$ cat config.mk
export PLATFORM = asap7
export DESIGN_NAME = dnn_mac_sched
export DESIGN_NICKNAME = d
export VERILOG_FILES = /design/src/rtl/dnn_mac_sched.sv
export SDC_FILE = /design/constraint.sdc
export NUM_CORES = 1
export LEC_CHECK = 0
export BUFFER_PORTS_ARGS = -buffer_cell BUFx2_ASAP7_75t_R
export CAP_MARGIN = 20
export CORE_MARGIN = 1
export CORE_UTILIZATION = 60
export CORNER = BC
export CTS_CLUSTER_DIAMETER = 15
export DETAILED_ROUTE_END_ITERATION = 10
export GPL_ROUTABILITY_DRIVEN = 0
export PLACE_DENSITY_LB_ADDON = 0.1
export SLEW_MARGIN = 40
export SYNTH_ARGS = -nofsm -noshare
export SYNTH_HDL_FRONTEND = slang
export SYNTH_SLANG_ARGS = --single-unit
$ cat constraint.sdc
# times in ps, capacitances in fF
create_clock -name clk -period 1330 [get_ports clk]
set_input_delay 199.5 -clock clk [delete_from_list [all_inputs] [get_ports clk]]
set_output_delay 199.5 -clock clk [all_outputs]
set_load 1 [all_outputs]
$ cat src/rtl/dnn_mac_sched.sv
// 4-4-2 DNN sequencer sharing one multiply-accumulate unit across all 24 products.
// Build option: define DNN_OUT_SAT_EN to saturate outputs at 17'h1FFFF instead of wrapping.
module dnn_mac_sched (
  input  logic        clk,
  input  logic        rst_n,
  input  logic        in_ready,
  input  logic [19:0] x_flat,
  input  logic [79:0] w1_flat,
  input  logic [39:0] w2_flat,
  output logic [16:0] out0,
  output logic [16:0] out1,
  output logic        out0_ready,
  output logic        out1_ready,
  output logic        busy
);

  localparam logic [1:0] S_IDLE = 2'd0;
  localparam logic [1:0] S_L1   = 2'd1;
  localparam logic [1:0] S_L2   = 2'd2;

  logic [1:0]        state_q, state_d;
  logic [3:0]        c_q, c_d;
  logic [18:0]       acc_q;
  logic [3:0][11:0]  h_q;
  logic [19:0]       x_q;
  logic [79:0]       w1_q;
  logic [39:0]       w2_q;
  logic [16:0]       out0_q, out1_q;
  logic              rdy0_q, rdy1_q;

  logic [11:0] mul_a;
  logic [4:0]  mul_b;
  logic [16:0] prod;
  logic [18:0] acc_sum;
  logic [16:0] out_val;
  logic        clr, last;

  // L1 counter is {j,i}; the weight index is {i,j}, so the fields swap for the lookup
  always_comb begin
    state_d = state_q;
    c_d     = c_q;
    mul_a   = '0;
    mul_b   = '0;
    clr     = 1'b0;
    last    = 1'b0;
    case (state_q)
      S_IDLE: begin
        if (in_ready) begin
          state_d = S_L1;
          c_d     = '0;
        end
      end
      S_L1: begin
        mul_a = {7'd0, x_q[5*c_q[1:0] +: 5]};
        mul_b = w1_q[5*{c_q[1:0], c_q[3:2]} +: 5];
        clr   = (c_q[1:0] == 2'd0);
        last  = (c_q[1:0] == 2'd3);
        c_d   = c_q + 4'd1;
        if (c_q == 4'd15) begin
          state_d = S_L2;
          c_d     = '0;
        end
      end
      S_L2: begin
        mul_a = h_q[c_q[1:0]];
        mul_b = w2_q[5*{c_q[1:0], c_q[2]} +: 5];
        clr   = (c_q[1:0] == 2'd0);
        last  = (c_q[1:0] == 2'd3);
        c_d   = c_q + 4'd1;
        if (c_q[2:0] == 3'd7) begin
          state_d = S_IDLE;
          c_d     = '0;
        end
      end
      default: begin
        state_d = S_IDLE;
        c_d     = '0;
      end
    endcase
  end

  assign prod    = {5'd0, mul_a} * {12'd0, mul_b};
  assign acc_sum = (clr ? 19'd0 : acc_q) + {2'd0, prod};

`ifdef DNN_OUT_SAT_EN
  assign out_val = (acc_sum > 19'd131071) ? 17'h1FFFF : acc_sum[16:0];
`else
  assign out_val = acc_sum[16:0];
`endif

  always_ff @(posedge clk or negedge rst_n) begin
    if (!rst_n) begin
      state_q <= S_IDLE;
      c_q     <= '0;
      acc_q   <= '0;
      h_q     <= '0;
      x_q     <= '0;
      w1_q    <= '0;
      w2_q    <= '0;
      out0_q  <= '0;
      out1_q  <= '0;
      rdy0_q  <= 1'b0;
      rdy1_q  <= 1'b0;
    end else begin
      state_q <= state_d;
      c_q     <= c_d;
      rdy0_q  <= 1'b0;
      rdy1_q  <= 1'b0;
      if (state_q == S_IDLE && in_ready) begin
        x_q  <= x_flat;
        w1_q <= w1_flat;
        w2_q <= w2_flat;
      end
      if (state_q == S_L1) begin
        acc_q <= acc_sum;
        if (last) h_q[c_q[3:2]] <= acc_sum[11:0];
      end
      if (state_q == S_L2) begin
        acc_q <= acc_sum;
        if (last && !c_q[2]) begin
          out0_q <= out_val;
          rdy0_q <= 1'b1;
        end
        if (last && c_q[2]) begin
          out1_q <= out_val;
          rdy1_q <= 1'b1;
        end
      end
    end
  end

  assign out0       = out0_q;
  assign out1       = out1_q;
  assign out0_ready = rdy0_q;
  assign out1_ready = rdy1_q;
  assign busy       = (state_q != S_IDLE);

endmodule

---- Word-level counts from Yosys, hierarchy flattened ----
Index checks and enable logic that the tools add are counted.
cells by class
  add/subtract/negate cells ............... 2
  multipliers ............................. 4
  order comparisons ....................... 3
  equality and inequality tests ........... 8
  shift operators ......................... 3
  multiplexer cells ....................... 24
  reductions and logical operators ........ 14
operators with widths
  kind                   count
  $shiftx A80 B8 Y5      1
  $mux W19               3
  $bwmux W48             1
  $shiftx A40 B7 Y5      1
  $bmux W12 S2           1
  $demux W12 S2          1
  $mux W12               2
  $pmux W12 S2           1
  $shiftx A20 B6 Y5      1
  $add A19 B17 Y19       1
  $mul A12 B5 Y17        1
  $mux W4                3
  $pmux W4 S3            1
  $pmux W5 S2            1
  $mul A3 B4 Y7 const A  1
  $lt A2 B3 Y1 const B   2
  $mul A3 B3 Y6 const A  1
  $mux W1                6
  $mux W2                3
  $ne A2 B2 Y1 const B   3
  $pmux W2 S3            1
  $reduce_and A2 Y1      3
  $mul A3 B2 Y5 const A  1
  $add A4 B1 Y4 const B  1
  11 further kinds       17
storage, ports and cells
  flip-flop bits (word level) ............. 249
  output and inout port bits .............. 37
  word-level logic and storage cells ...... 72

---- Depth between registers and ports, before layout ----
Gate-level depths: netlist of the first run.
  depth in word-level cells ............... 7
  depth in mapped cells ................... 31
  gate-level depth less buffers ........... 26

---- Least setup slack after synthesis of the first run ----
OpenSTA, ideal clock, no wires.
  kind .................................... reg2reg
  start ................................... register c_q[1]
  end ..................................... register acc_q[15]
  data arrival time ....................... 650.8 ps
  required time ........................... 1,315.3 ps
  setup slack ............................. 664.4 ps
  stages on the path, launching flop included .. 26
  buffers on the path ..................... 5
  clock period less this slack ............ 665.6 ps
  path through ............................ DFFASRHQNx1 BUFx2 BUFx2 BUFx3 BUFx2 BUFx2 NAND2x1 OA211x2 OA21x2 AO21x1 AND2x2 FAx1 INVx1 FAx1 INVx1 FAx1 AND2x2 OA221x2 OR3x1 AO221x1 AO221x1 OA211x2 MAJx2 MAJx2 XNOR2x1 AO21x1
between the ends
  cells in the longest elaborated chain, start to end .. 7
  elaborated cells between the ends (all ways) .. 17
  those cells by class .................... add/sub: 1; mul: 4; shift: 3; mux: 8; reduce/logical: 1
ends and longest elaborated chain
  item                                             line  source
  from (decl)                                      22    logic [3:0] c_q, c_d;
  $mul A3 B4 Y7, or another cell as far along      55    mul_b = w1_q[5*{c_q[1:0], c_q[3:2]} +: 5];
  $shiftx A80 B8 Y5, or another cell as far along  55
  $pmux W5 S2 or $pmux W12 S2 (tied branches)      46    case (state_q)
  $mul A12 B5 Y17                                  82    assign prod = {5'd0, mul_a} * {12'd0, mul_b};
  $add A19 B17 Y19 *                               83    assign acc_sum = (clr ? 19'd0 : acc_q) + {2'd0, prod};
  $mux W19                                         114   if (state_q == S_L1) begin
  $mux W19 *                                       118   if (state_q == S_L2) begin
  to (signal assigned)                             115   acc_q <= acc_sum;
  to (signal assigned)                             119   acc_q <= acc_sum;
  to (decl)                                        23    logic [18:0] acc_q;
Mark *: on every way between the ends. The rest lies on a longest branch, timed or not. The select of a mux whose other input is x is not followed.
A chain may end at the register's enable or synchronous reset.

---- Worst setup path in the final report of the first run ----
  start ................................... register c_q[3]
  end ..................................... register out1_q[16], in the netlist out1[16]
between the ends
  cells in the longest elaborated chain, start to end .. 5
ends and longest elaborated chain
  item                  line  source
  $mul A3 B4 Y7         55
  $shiftx A80 B8 Y5     55
  $pmux W5 S2           46
  $mul A12 B5 Y17       82
  $add A19 B17 Y19      83
  to (signal assigned)  125   out1_q <= out_val;
  to (decl)             28    logic [16:0] out0_q, out1_q;
No other way between the ends.

==> impl_metrics.yaml, run 1 <==
global_routing:
  grt_max_degree: 132
  gr-usage-all-layers: 0.1257
  first_global_vias: 13413
  grt_pass1_wl_mm: 7.017
  grt_overflow: 0
synthesis:
  synth_area_um2: 210.1
  synth_comb_area_leader: "simple AND/OR/NAND/NOR gates"
  synth_xor_area_frac: 0.03171
  synthCells: 1519
  async_flop_share: 1.000
  synth_compound_area_frac: 0.1992
  yosys.area_share.simple: 0.1997
  ys_types: 33
  yosysTopAreaCell: "DFFASRHQNx1"
  yosysTopAreaCellShare: 0.4456
  synth_ff_type: "DFFASRHQNx1"
  netlist_top_cells_area: "DFFASRHQNx1, AO21x1, NAND2x1"
  ys_seq_area_frac: 0.4456
  synth_warnings: 1
  postSynthAreaPerCell_um2: 0.1383
  synth_fa_ha_area_frac: 0.04927
  ys_ff_latch: 247
clock_network:
  clk_pin_slew_worst_paths_ps: 12
  cts-buffers-inserted: 29
  htreeDepth: 1
  cts_hold_buf: 0
  cts_num_sinks: 247
  insertion_delay_ps: 78
  postCtsSetupRepairBufs: 0
  cts_resized: 0
  clockRootBuffer: "BUFx4"
  tritoncts: "built"
  cts_max_path_buffers: 3
critical_path:
  start_kind: "flop"
  timing.rr.end: "out1[16]"
  r2r_slack_ps: 513
  cp_max_fo: 30
  cp_common_cell: "FAx1"
  crit_start: "c_q[3]"
  critPathKind: "flop to flop"
  crit_path_max_incr_delay_ps: 103
  arrival_ps: 879
  cp-endpoint: "out1[16]"
  cp-end-kind: "flop"
  reg2reg_from: "c_q[3]"
  reg2reg_depth: 25
  crit_slowest_cell: "DFFASRHQNx1"
  cp.required_ps: 1392
finish:
  layout-drive-gt1-share: 0.3415
  nets: 2085
  syn2layout_area_growth_pct: 15.47
  nFillCells: 1793
  diodes: 0
  fin_cells: 2059
routing:
  wl_mm: 4.498
  vias_per_cell: 7.091
  drc: 0
  first_iter_violations: 516
  ant_nets: 0
  via_count: 14600
  dr.pass1.iters: 4
  wl_per_cell_um: 2.185
timing:
  clock_skew_ps: 6.939
  drv_slew: 0
  hold_viol_final: 0
  fin_crit_sh: 0.6143
  tns_ps: 0
  relSlewSlack: 0.4151
  rsz0062_at_grt: "no"
  hold_ws_ps: 47.93
  min_period_ps: 817.1
  clock.fmax_mhz: 1224
  setup_viol: 0
  worst_slew_pin_slew_ps: 187.2
floorplan:
  num_io_pins: 180
  start_util: 0.6036
  row_count: 69
  die_area_um2: 429.0
  die_w_um: 20.71
  coreArea_um2: 348.1
  dieHeight_um: 20.71
status:
  status: "completed"
place:
  dp_cells: 2001
  dp_hpwl_mm: 3.265
  io_buffers: 179
hold_path:
  worstHoldPathType: "flop to flop"
flow_run:
  max-cap-violations: 0
kinds of logic (layout without fill, tap and decap cells):
logic type / Yosys count / count (layout)
buffers and inverters: 284 / 440
adder cells (fa/ha/maj): 55 / 55
other: 1 / 247
flip-flops: 247 / 247
AND/OR/NAND/NOR: 479 / 479
XOR/XNOR: 41 / 41
AO/OA/AOI/OAI: 412 / 412
layout make-up:
type	count	area, um^2	area share
multi-input combinational	987	100.9	0.4160
sequential	247	93.63	0.3859
clock buffer	50	7.946	0.03275
clock inverter	3	0.2770	0.001142
tap	138	4.024	0.01659
inverter	192	8.398	0.03462
timing repair buffer	195	16.59	0.06839
tie	247	10.80	0.04453
per-layer routing:
layer | wire, um | up-vias | global-route usage
M1 | - | 5308 | -
M2 | 1492 | 8085 | 0.2953
M3 | 2302 | 1083 | 0.2663
M4 | 574 | 124 | 0.02968
M5 | 128 | 0 | 0.02473
M6 | 0 | 0 | 0
M7 | 0 | - | 0
worst max-delay path: cells and delay by family, from the launching register on:
family	cells	cell delay [ps]
AO/OA/AOI/OAI	7	209
XOR/XNOR	1	12
adder cells (fa/ha/maj)	6	190
buffers and inverters	3	115
flip-flops	1	103
AND/OR/NAND/NOR	8	157
through the flow:
stage                     cell area (um^2)  worst slack, ps    util
after floorplan                      220.9            664.4       -
after global placement               231.5            534.1  0.6652
after detailed placement             232.8            522.0  0.6688
after CTS                            241.0            520.1  0.6924
after global routing                 242.6            483.9  0.6970
final                                242.6            512.9  0.6970
synth_stat cells (24+ instances only):
master and n:
NAND2x1 173, OR3x1 27, OA21x2 111, BUFx2 81
DFFASRHQNx1 247, OR2x2 26, OA211x2 86, NOR2x1 107
XNOR2x2 24, FAx1 43, INVx1 192, AO21x1 187
AND2x2 126
placed cells by master (no fill, tap or decap), types with 8 or more instances in the layout:
master       netlist  routed
OR3x1             27      27
NAND2x1          173     173
OR2x2             26      26
AO21x1           187     187
BUFx16f            0       8
DFFASRHQNx1      247     247
BUFx8              0      35
XOR2x2            11      11
NOR2x1           107     107
OA211x2           86      86
OA21x2           111     111
BUFx2             81     186
TIEHIx1            1     247
MAJx2             12      12
INVx1            192     192
FAx1              43      43
AND2x2           126     126
XNOR2x2           24      24
AND3x1            16      15
worst min-delay path by stage:
stage / from / end / slack, ps / cells after the start
3_5_place_dp: w1_q[16] / w1_q[16] / 48 / 2
2_1_floorplan: w2_q[12] / w2_q[12] / 46 / 2
4_1_cts: out0[12] / out0[12] / 48 / 2
6_report: w2_q[8] / w2_q[8] / 48 / 2
3_3_place_gp: w2_q[5] / w2_q[5] / 47 / 2
5_1_grt: w1_q[16] / w1_q[16] / 49 / 2
registers in the layout, summed over array words and instances (netlist names):
register    cells
out1           17
state_q         2
x_q            20
out1_ready      1
c_q             4
w2_q           40
w1_q           80
out0           17
h_q            48
out0_ready      1
acc_q          17
Power of run 1 is not shown: default switching activity piles up to over one toggle a cycle in this logic, so the estimate is an artifact.
==> inputs of run 2 (changes only) <==
- clock period: 1330 -> 845 ps (I/O delays scaled with it)
==> impl_metrics.yaml, run 2 (synthesis results as in run 1) <==
status:
  status: "completed"
clock_network:
  cts_num_sinks: 247
  tritoncts: "built"
  insertion_delay_ps: 78
  htreeDepth: 1
  clockRootBuffer: "BUFx4"
  cts-buffers-inserted: 28
  cts_max_path_buffers: 3
  clk_pin_slew_worst_paths_ps: 13
  postCtsSetupRepairBufs: 0
  cts_hold_buf: 0
  cts_resized: 0
place:
  io_buffers: 179
  dp_hpwl_mm: 3.226
floorplan:
  dieHeight_um: 20.71
  num_io_pins: 180
  start_util: 0.6036
  row_count: 69
  die_w_um: 20.71
  coreArea_um2: 348.1
  die_area_um2: 429.0
finish:
  largestRegisters: "w1_q (80), h_q (48), w2_q (40)"
  largest-register: "w1_q"
  nFillCells: 1883
  diodes: 0
  largest_reg_flops: 80
  layout-drive-gt1-share: 0.3394
  most-common-layout-cells: "DFFASRHQNx1, TIEHIx1, INVx1"
  nets: 2083
  syn2layout_area_growth_pct: 14.95
critical_path:
  cp_common_cell: "FAx1"
  r2r_slack_ps: 122
  critical_path_buf_inv_count: 3
  crit_path_max_incr_delay_ps: 51
  crit_slowest_cell: "OA211x2"
  arrival_ps: 782
  cp.required_ps: 904
  cp_max_fo: 66
  start_kind: "flop"
  cp_top_family: "compound AO/OA/AOI/OAI gates"
  critPathKind: "flop to flop"
  reg2reg_from: "c_q[2]"
  cp-end-kind: "flop"
  crit_start: "c_q[2]"
flow_run:
  max-cap-violations: 0
timing:
  drv_slew: 0
  relSlewSlack: 0.4266
  tns_ps: 0
  worst_slew_pin_slew_ps: 183.5
  rsz0062_at_grt: "no"
  fin_crit_sh: 0.8561
  clock.fmax_mhz: 1382
  clock_skew_ps: 7.773
  min_period_ps: 723.4
  hold_viol_final: 0
  setup_viol: 0
global_routing:
  grt_max_degree: 125
  grt_overflow: 0
  grt_pass1_wl_mm: 7.109
  first_global_vias: 13724
  gr-usage-all-layers: 0.1266
routing:
  drc: 0
  dr_wl_m3_mm: 2.313
  dr.pass1.iters: 4
  m2_length_mm: 1.500
  first_iter_violations: 426
  ant_nets: 0
  wl_per_cell_um: 2.195
  via_count: 14644
  vias_per_cell: 7.133
  wl_mm: 4.507
  wl_m4_um: 562
hold_path:
  worstHoldStart: "w1_q[48]"
  worstHoldPathType: "flop to flop"
[run 2: cell types whose count changed in the layout (fill, tap and decap cells not counted)]
| cell | previous run | this run |
|---|---|---|
| BUFx12 | 4 | 6 |
| BUFx12f | 0 | 1 |
| BUFx16f | 8 | 3 |
| BUFx2 | 186 | 182 |
| BUFx6f | 4 | 6 |
| INVx5 | 2 | 0 |
[run 2: worst paths after layout]
kind,endpoint,cells after the start
max,out0[16],25
min,w1_q[48],2
max reg2reg,out0[16],25
min reg2reg,w1_q[48],2
max in group asynchronous,w2_q[10],3
min in group asynchronous,out0[3],1
[run 2: per-layer routing]
layer / GRT usage / vias to the layer above / share of wire
M7: 0 / - / 0
M6: 0 / 0 / 0
M5: 0.02417 / 0 / 0.029
M4: 0.03230 / 134 / 0.12
M3: 0.2709 / 1046 / 0.51
M2: 0.2927 / 8164 / 0.33
M1: - / 5300 / -
[run 2: through the flow]
| step | hold slack (ps) | area (um^2) | util | setup slack [ps] | instances |
|---|---|---|---|---|---|
| CTS | 48.14 | 240.1 | 0.6897 | 140.9 | 2048 |
| detailed placement | 47.22 | 232.1 | 0.6668 | 144.4 | 2000 |
| finish | 48.14 | 241.5 | 0.6939 | 121.6 | 2053 |
| global placement | 47.51 | 231.8 | 0.6660 | 150.2 | 1998 |
| floorplan | 46.08 | 220.9 | - | 179.4 | 1765 |
| global route | 49.41 | 241.5 | 0.6939 | 104.0 | 2053 |
[run 2: worst min-delay path, stage by stage, from the launching register on]
cell and delay (ps):
DFFASRHQNx1 38, INVx1 7, AO21x1 15
[run 2: final cells by class]
class                      instances  area, um^2  area share
multi-input combinational        987       100.9      0.4179
sequential                       247       93.63      0.3877
timing repair buffer             194       15.78     0.06531
tie                              247       10.80     0.04473
inverter                         192       8.398     0.03477
clock buffer                      47       7.888     0.03266
tap                              138       4.024     0.01666
clock inverter                     1     0.07290   0.0003018
Power of run 2 is left out for the same reason.
==> inputs of run 3 (changes only) <==
- CORE_MARGIN: 1 -> 2
==> impl_metrics.yaml, run 3 (synthesis results as in run 1) <==
routing:
  dr_wl_m3_mm: 2.292
  first_iter_violations: 458
  wl_m4_um: 653
  m2_length_mm: 1.541
  ant_nets: 0
  vias_per_cell: 7.157
  drc: 0
  dr.pass1.iters: 6
  wl_per_cell_um: 2.282
  via_count: 14715
  wl_mm: 4.692
finish:
  diodes: 0
  nets: 2086
  largest-register: "w1_q"
  syn2layout_area_growth_pct: 15.14
  most-common-layout-cells: "DFFASRHQNx1, TIEHIx1, INVx1"
  fin_cells: 2056
  layout-drive-gt1-share: 0.3411
  largestRegisters: "w1_q (80), h_q (48), w2_q (40)"
  largest_reg_flops: 80
  fin_util: 0.7073
clock_network:
  postCtsSetupRepairBufs: 0
  clk_pin_slew_worst_paths_ps: 13
  insertion_delay_ps: 77
  cts_resized: 0
  tritoncts: "built"
  cts_num_sinks: 247
  clockRootBuffer: "BUFx4"
  cts-buffers-inserted: 29
  cts_hold_buf: 0
  htreeDepth: 1
  cts_max_path_buffers: 3
timing:
  worst_slew_pin_slew_ps: 362.1
  hold_viol_final: 0
  fin_crit_sh: 0.8646
  clock.fmax_mhz: 1369
  rsz0062_at_grt: "no"
  min_period_ps: 730.6
  relSlewSlack: -0.1316
  hold_ws_ps: 48.05
  tns_ps: 0
  clock_skew_ps: 7.326
  drv_slew: 59
  setup_viol: 0
status:
  status: "finished with violations"
  violations: "max-slew violations"
critical_path:
  start_kind: "flop"
  critPathKind: "flop to flop"
  arrival_ps: 792
  cp.required_ps: 907
  cp_max_fo: 65
  cp-end-kind: "flop"
global_routing:
  grt_pass1_wl_mm: 7.237
  gr-usage-all-layers: 0.1086
  grt_overflow: 0
  first_global_vias: 13263
  grt_max_degree: 127
floorplan:
  die_w_um: 22.71
  dieHeight_um: 22.71
  die_area_um2: 515.9
  coreArea_um2: 342.0
  start_util: 0.6143
  row_count: 68
  num_io_pins: 180
place:
  io_buffers: 179
  dp_hpwl_mm: 3.459
  dp_cells: 2000
hold_path:
  worstHoldPathType: "flop to flop"
flow_run:
  max-cap-violations: 0
## run 3: cell count changes in the layout (fill, tap and decap cells not counted)
cell     before  now
INVx3         1    5
BUFx16f       3    6
BUFx8        35   32
BUFx12        6    4
BUFx2       182  184
BUFx10        0    1
BUFx12f       1    0
INVx5         0    1
## run 3: final timing paths
check | cells after the start | slack [ps] | to | startpoint
setup / recovery | 22 | 114 | out0[15] | c_q[2]
hold / removal | 2 | 48 | out1[12] | out1[12]
setup reg to reg | 22 | 114 | out0[15] | c_q[2]
hold reg to reg | 2 | 48 | out1[12] | out1[12]
max in group asynchronous | 2 | 620 | h_q[37] | rst_n
min in group asynchronous | 1 | 55 | w2_q[21] | rst_n
## run 3: worst max-delay path, cell delays in order (launching register included)
cell and delay [ps]:
DFFASRHQNx1 46, BUFx6f 24, BUFx16f 27, OA211x2 42, OR3x1 21, AND3x1 13
OR2x2 15, AO32x1 45, NAND2x1 26, FAx1 46, FAx1 37, INVx1 16
FAx1 85, AND2x2 33, OA221x2 26, OR3x1 22, AO221x1 25, AO221x1 23
OA211x2 31, MAJx2 21, MAJx2 21, XNOR2x1 13, AO21x1 16
## run 3: per-stage QoR
stage / area (um^2) / worst slack (ps)
after floorplan: 220.9 / 179.4
after global placement: 231.8 / 149.8
after detailed placement: 232.7 / 137.7
after CTS: 240.4 / 135.5
after global routing: 241.9 / 96.61
final: 241.9 / 114.4
## run 3: cell type report
class / count / area, um^2
multi-input combinational: 987 / 100.9
fill: 1877 / 100.1
sequential: 247 / 93.63
timing repair buffer: 196 / 16.45
tie: 247 / 10.80
inverter: 192 / 8.398
clock buffer: 45 / 7.275
tap: 136 / 3.966
clock inverter: 6 / 0.4666
## run 3: routing by layer
layer,part of all wire,vias to the layer above,track usage
M7,0,-,0
M6,0,0,0
M5,0.043,0,0.02815
M4,0.14,141,0.03456
M3,0.49,1126,0.2207
M2,0.33,8139,0.2487
M1,-,5309,-
Power of run 3 is left out for the same reason.
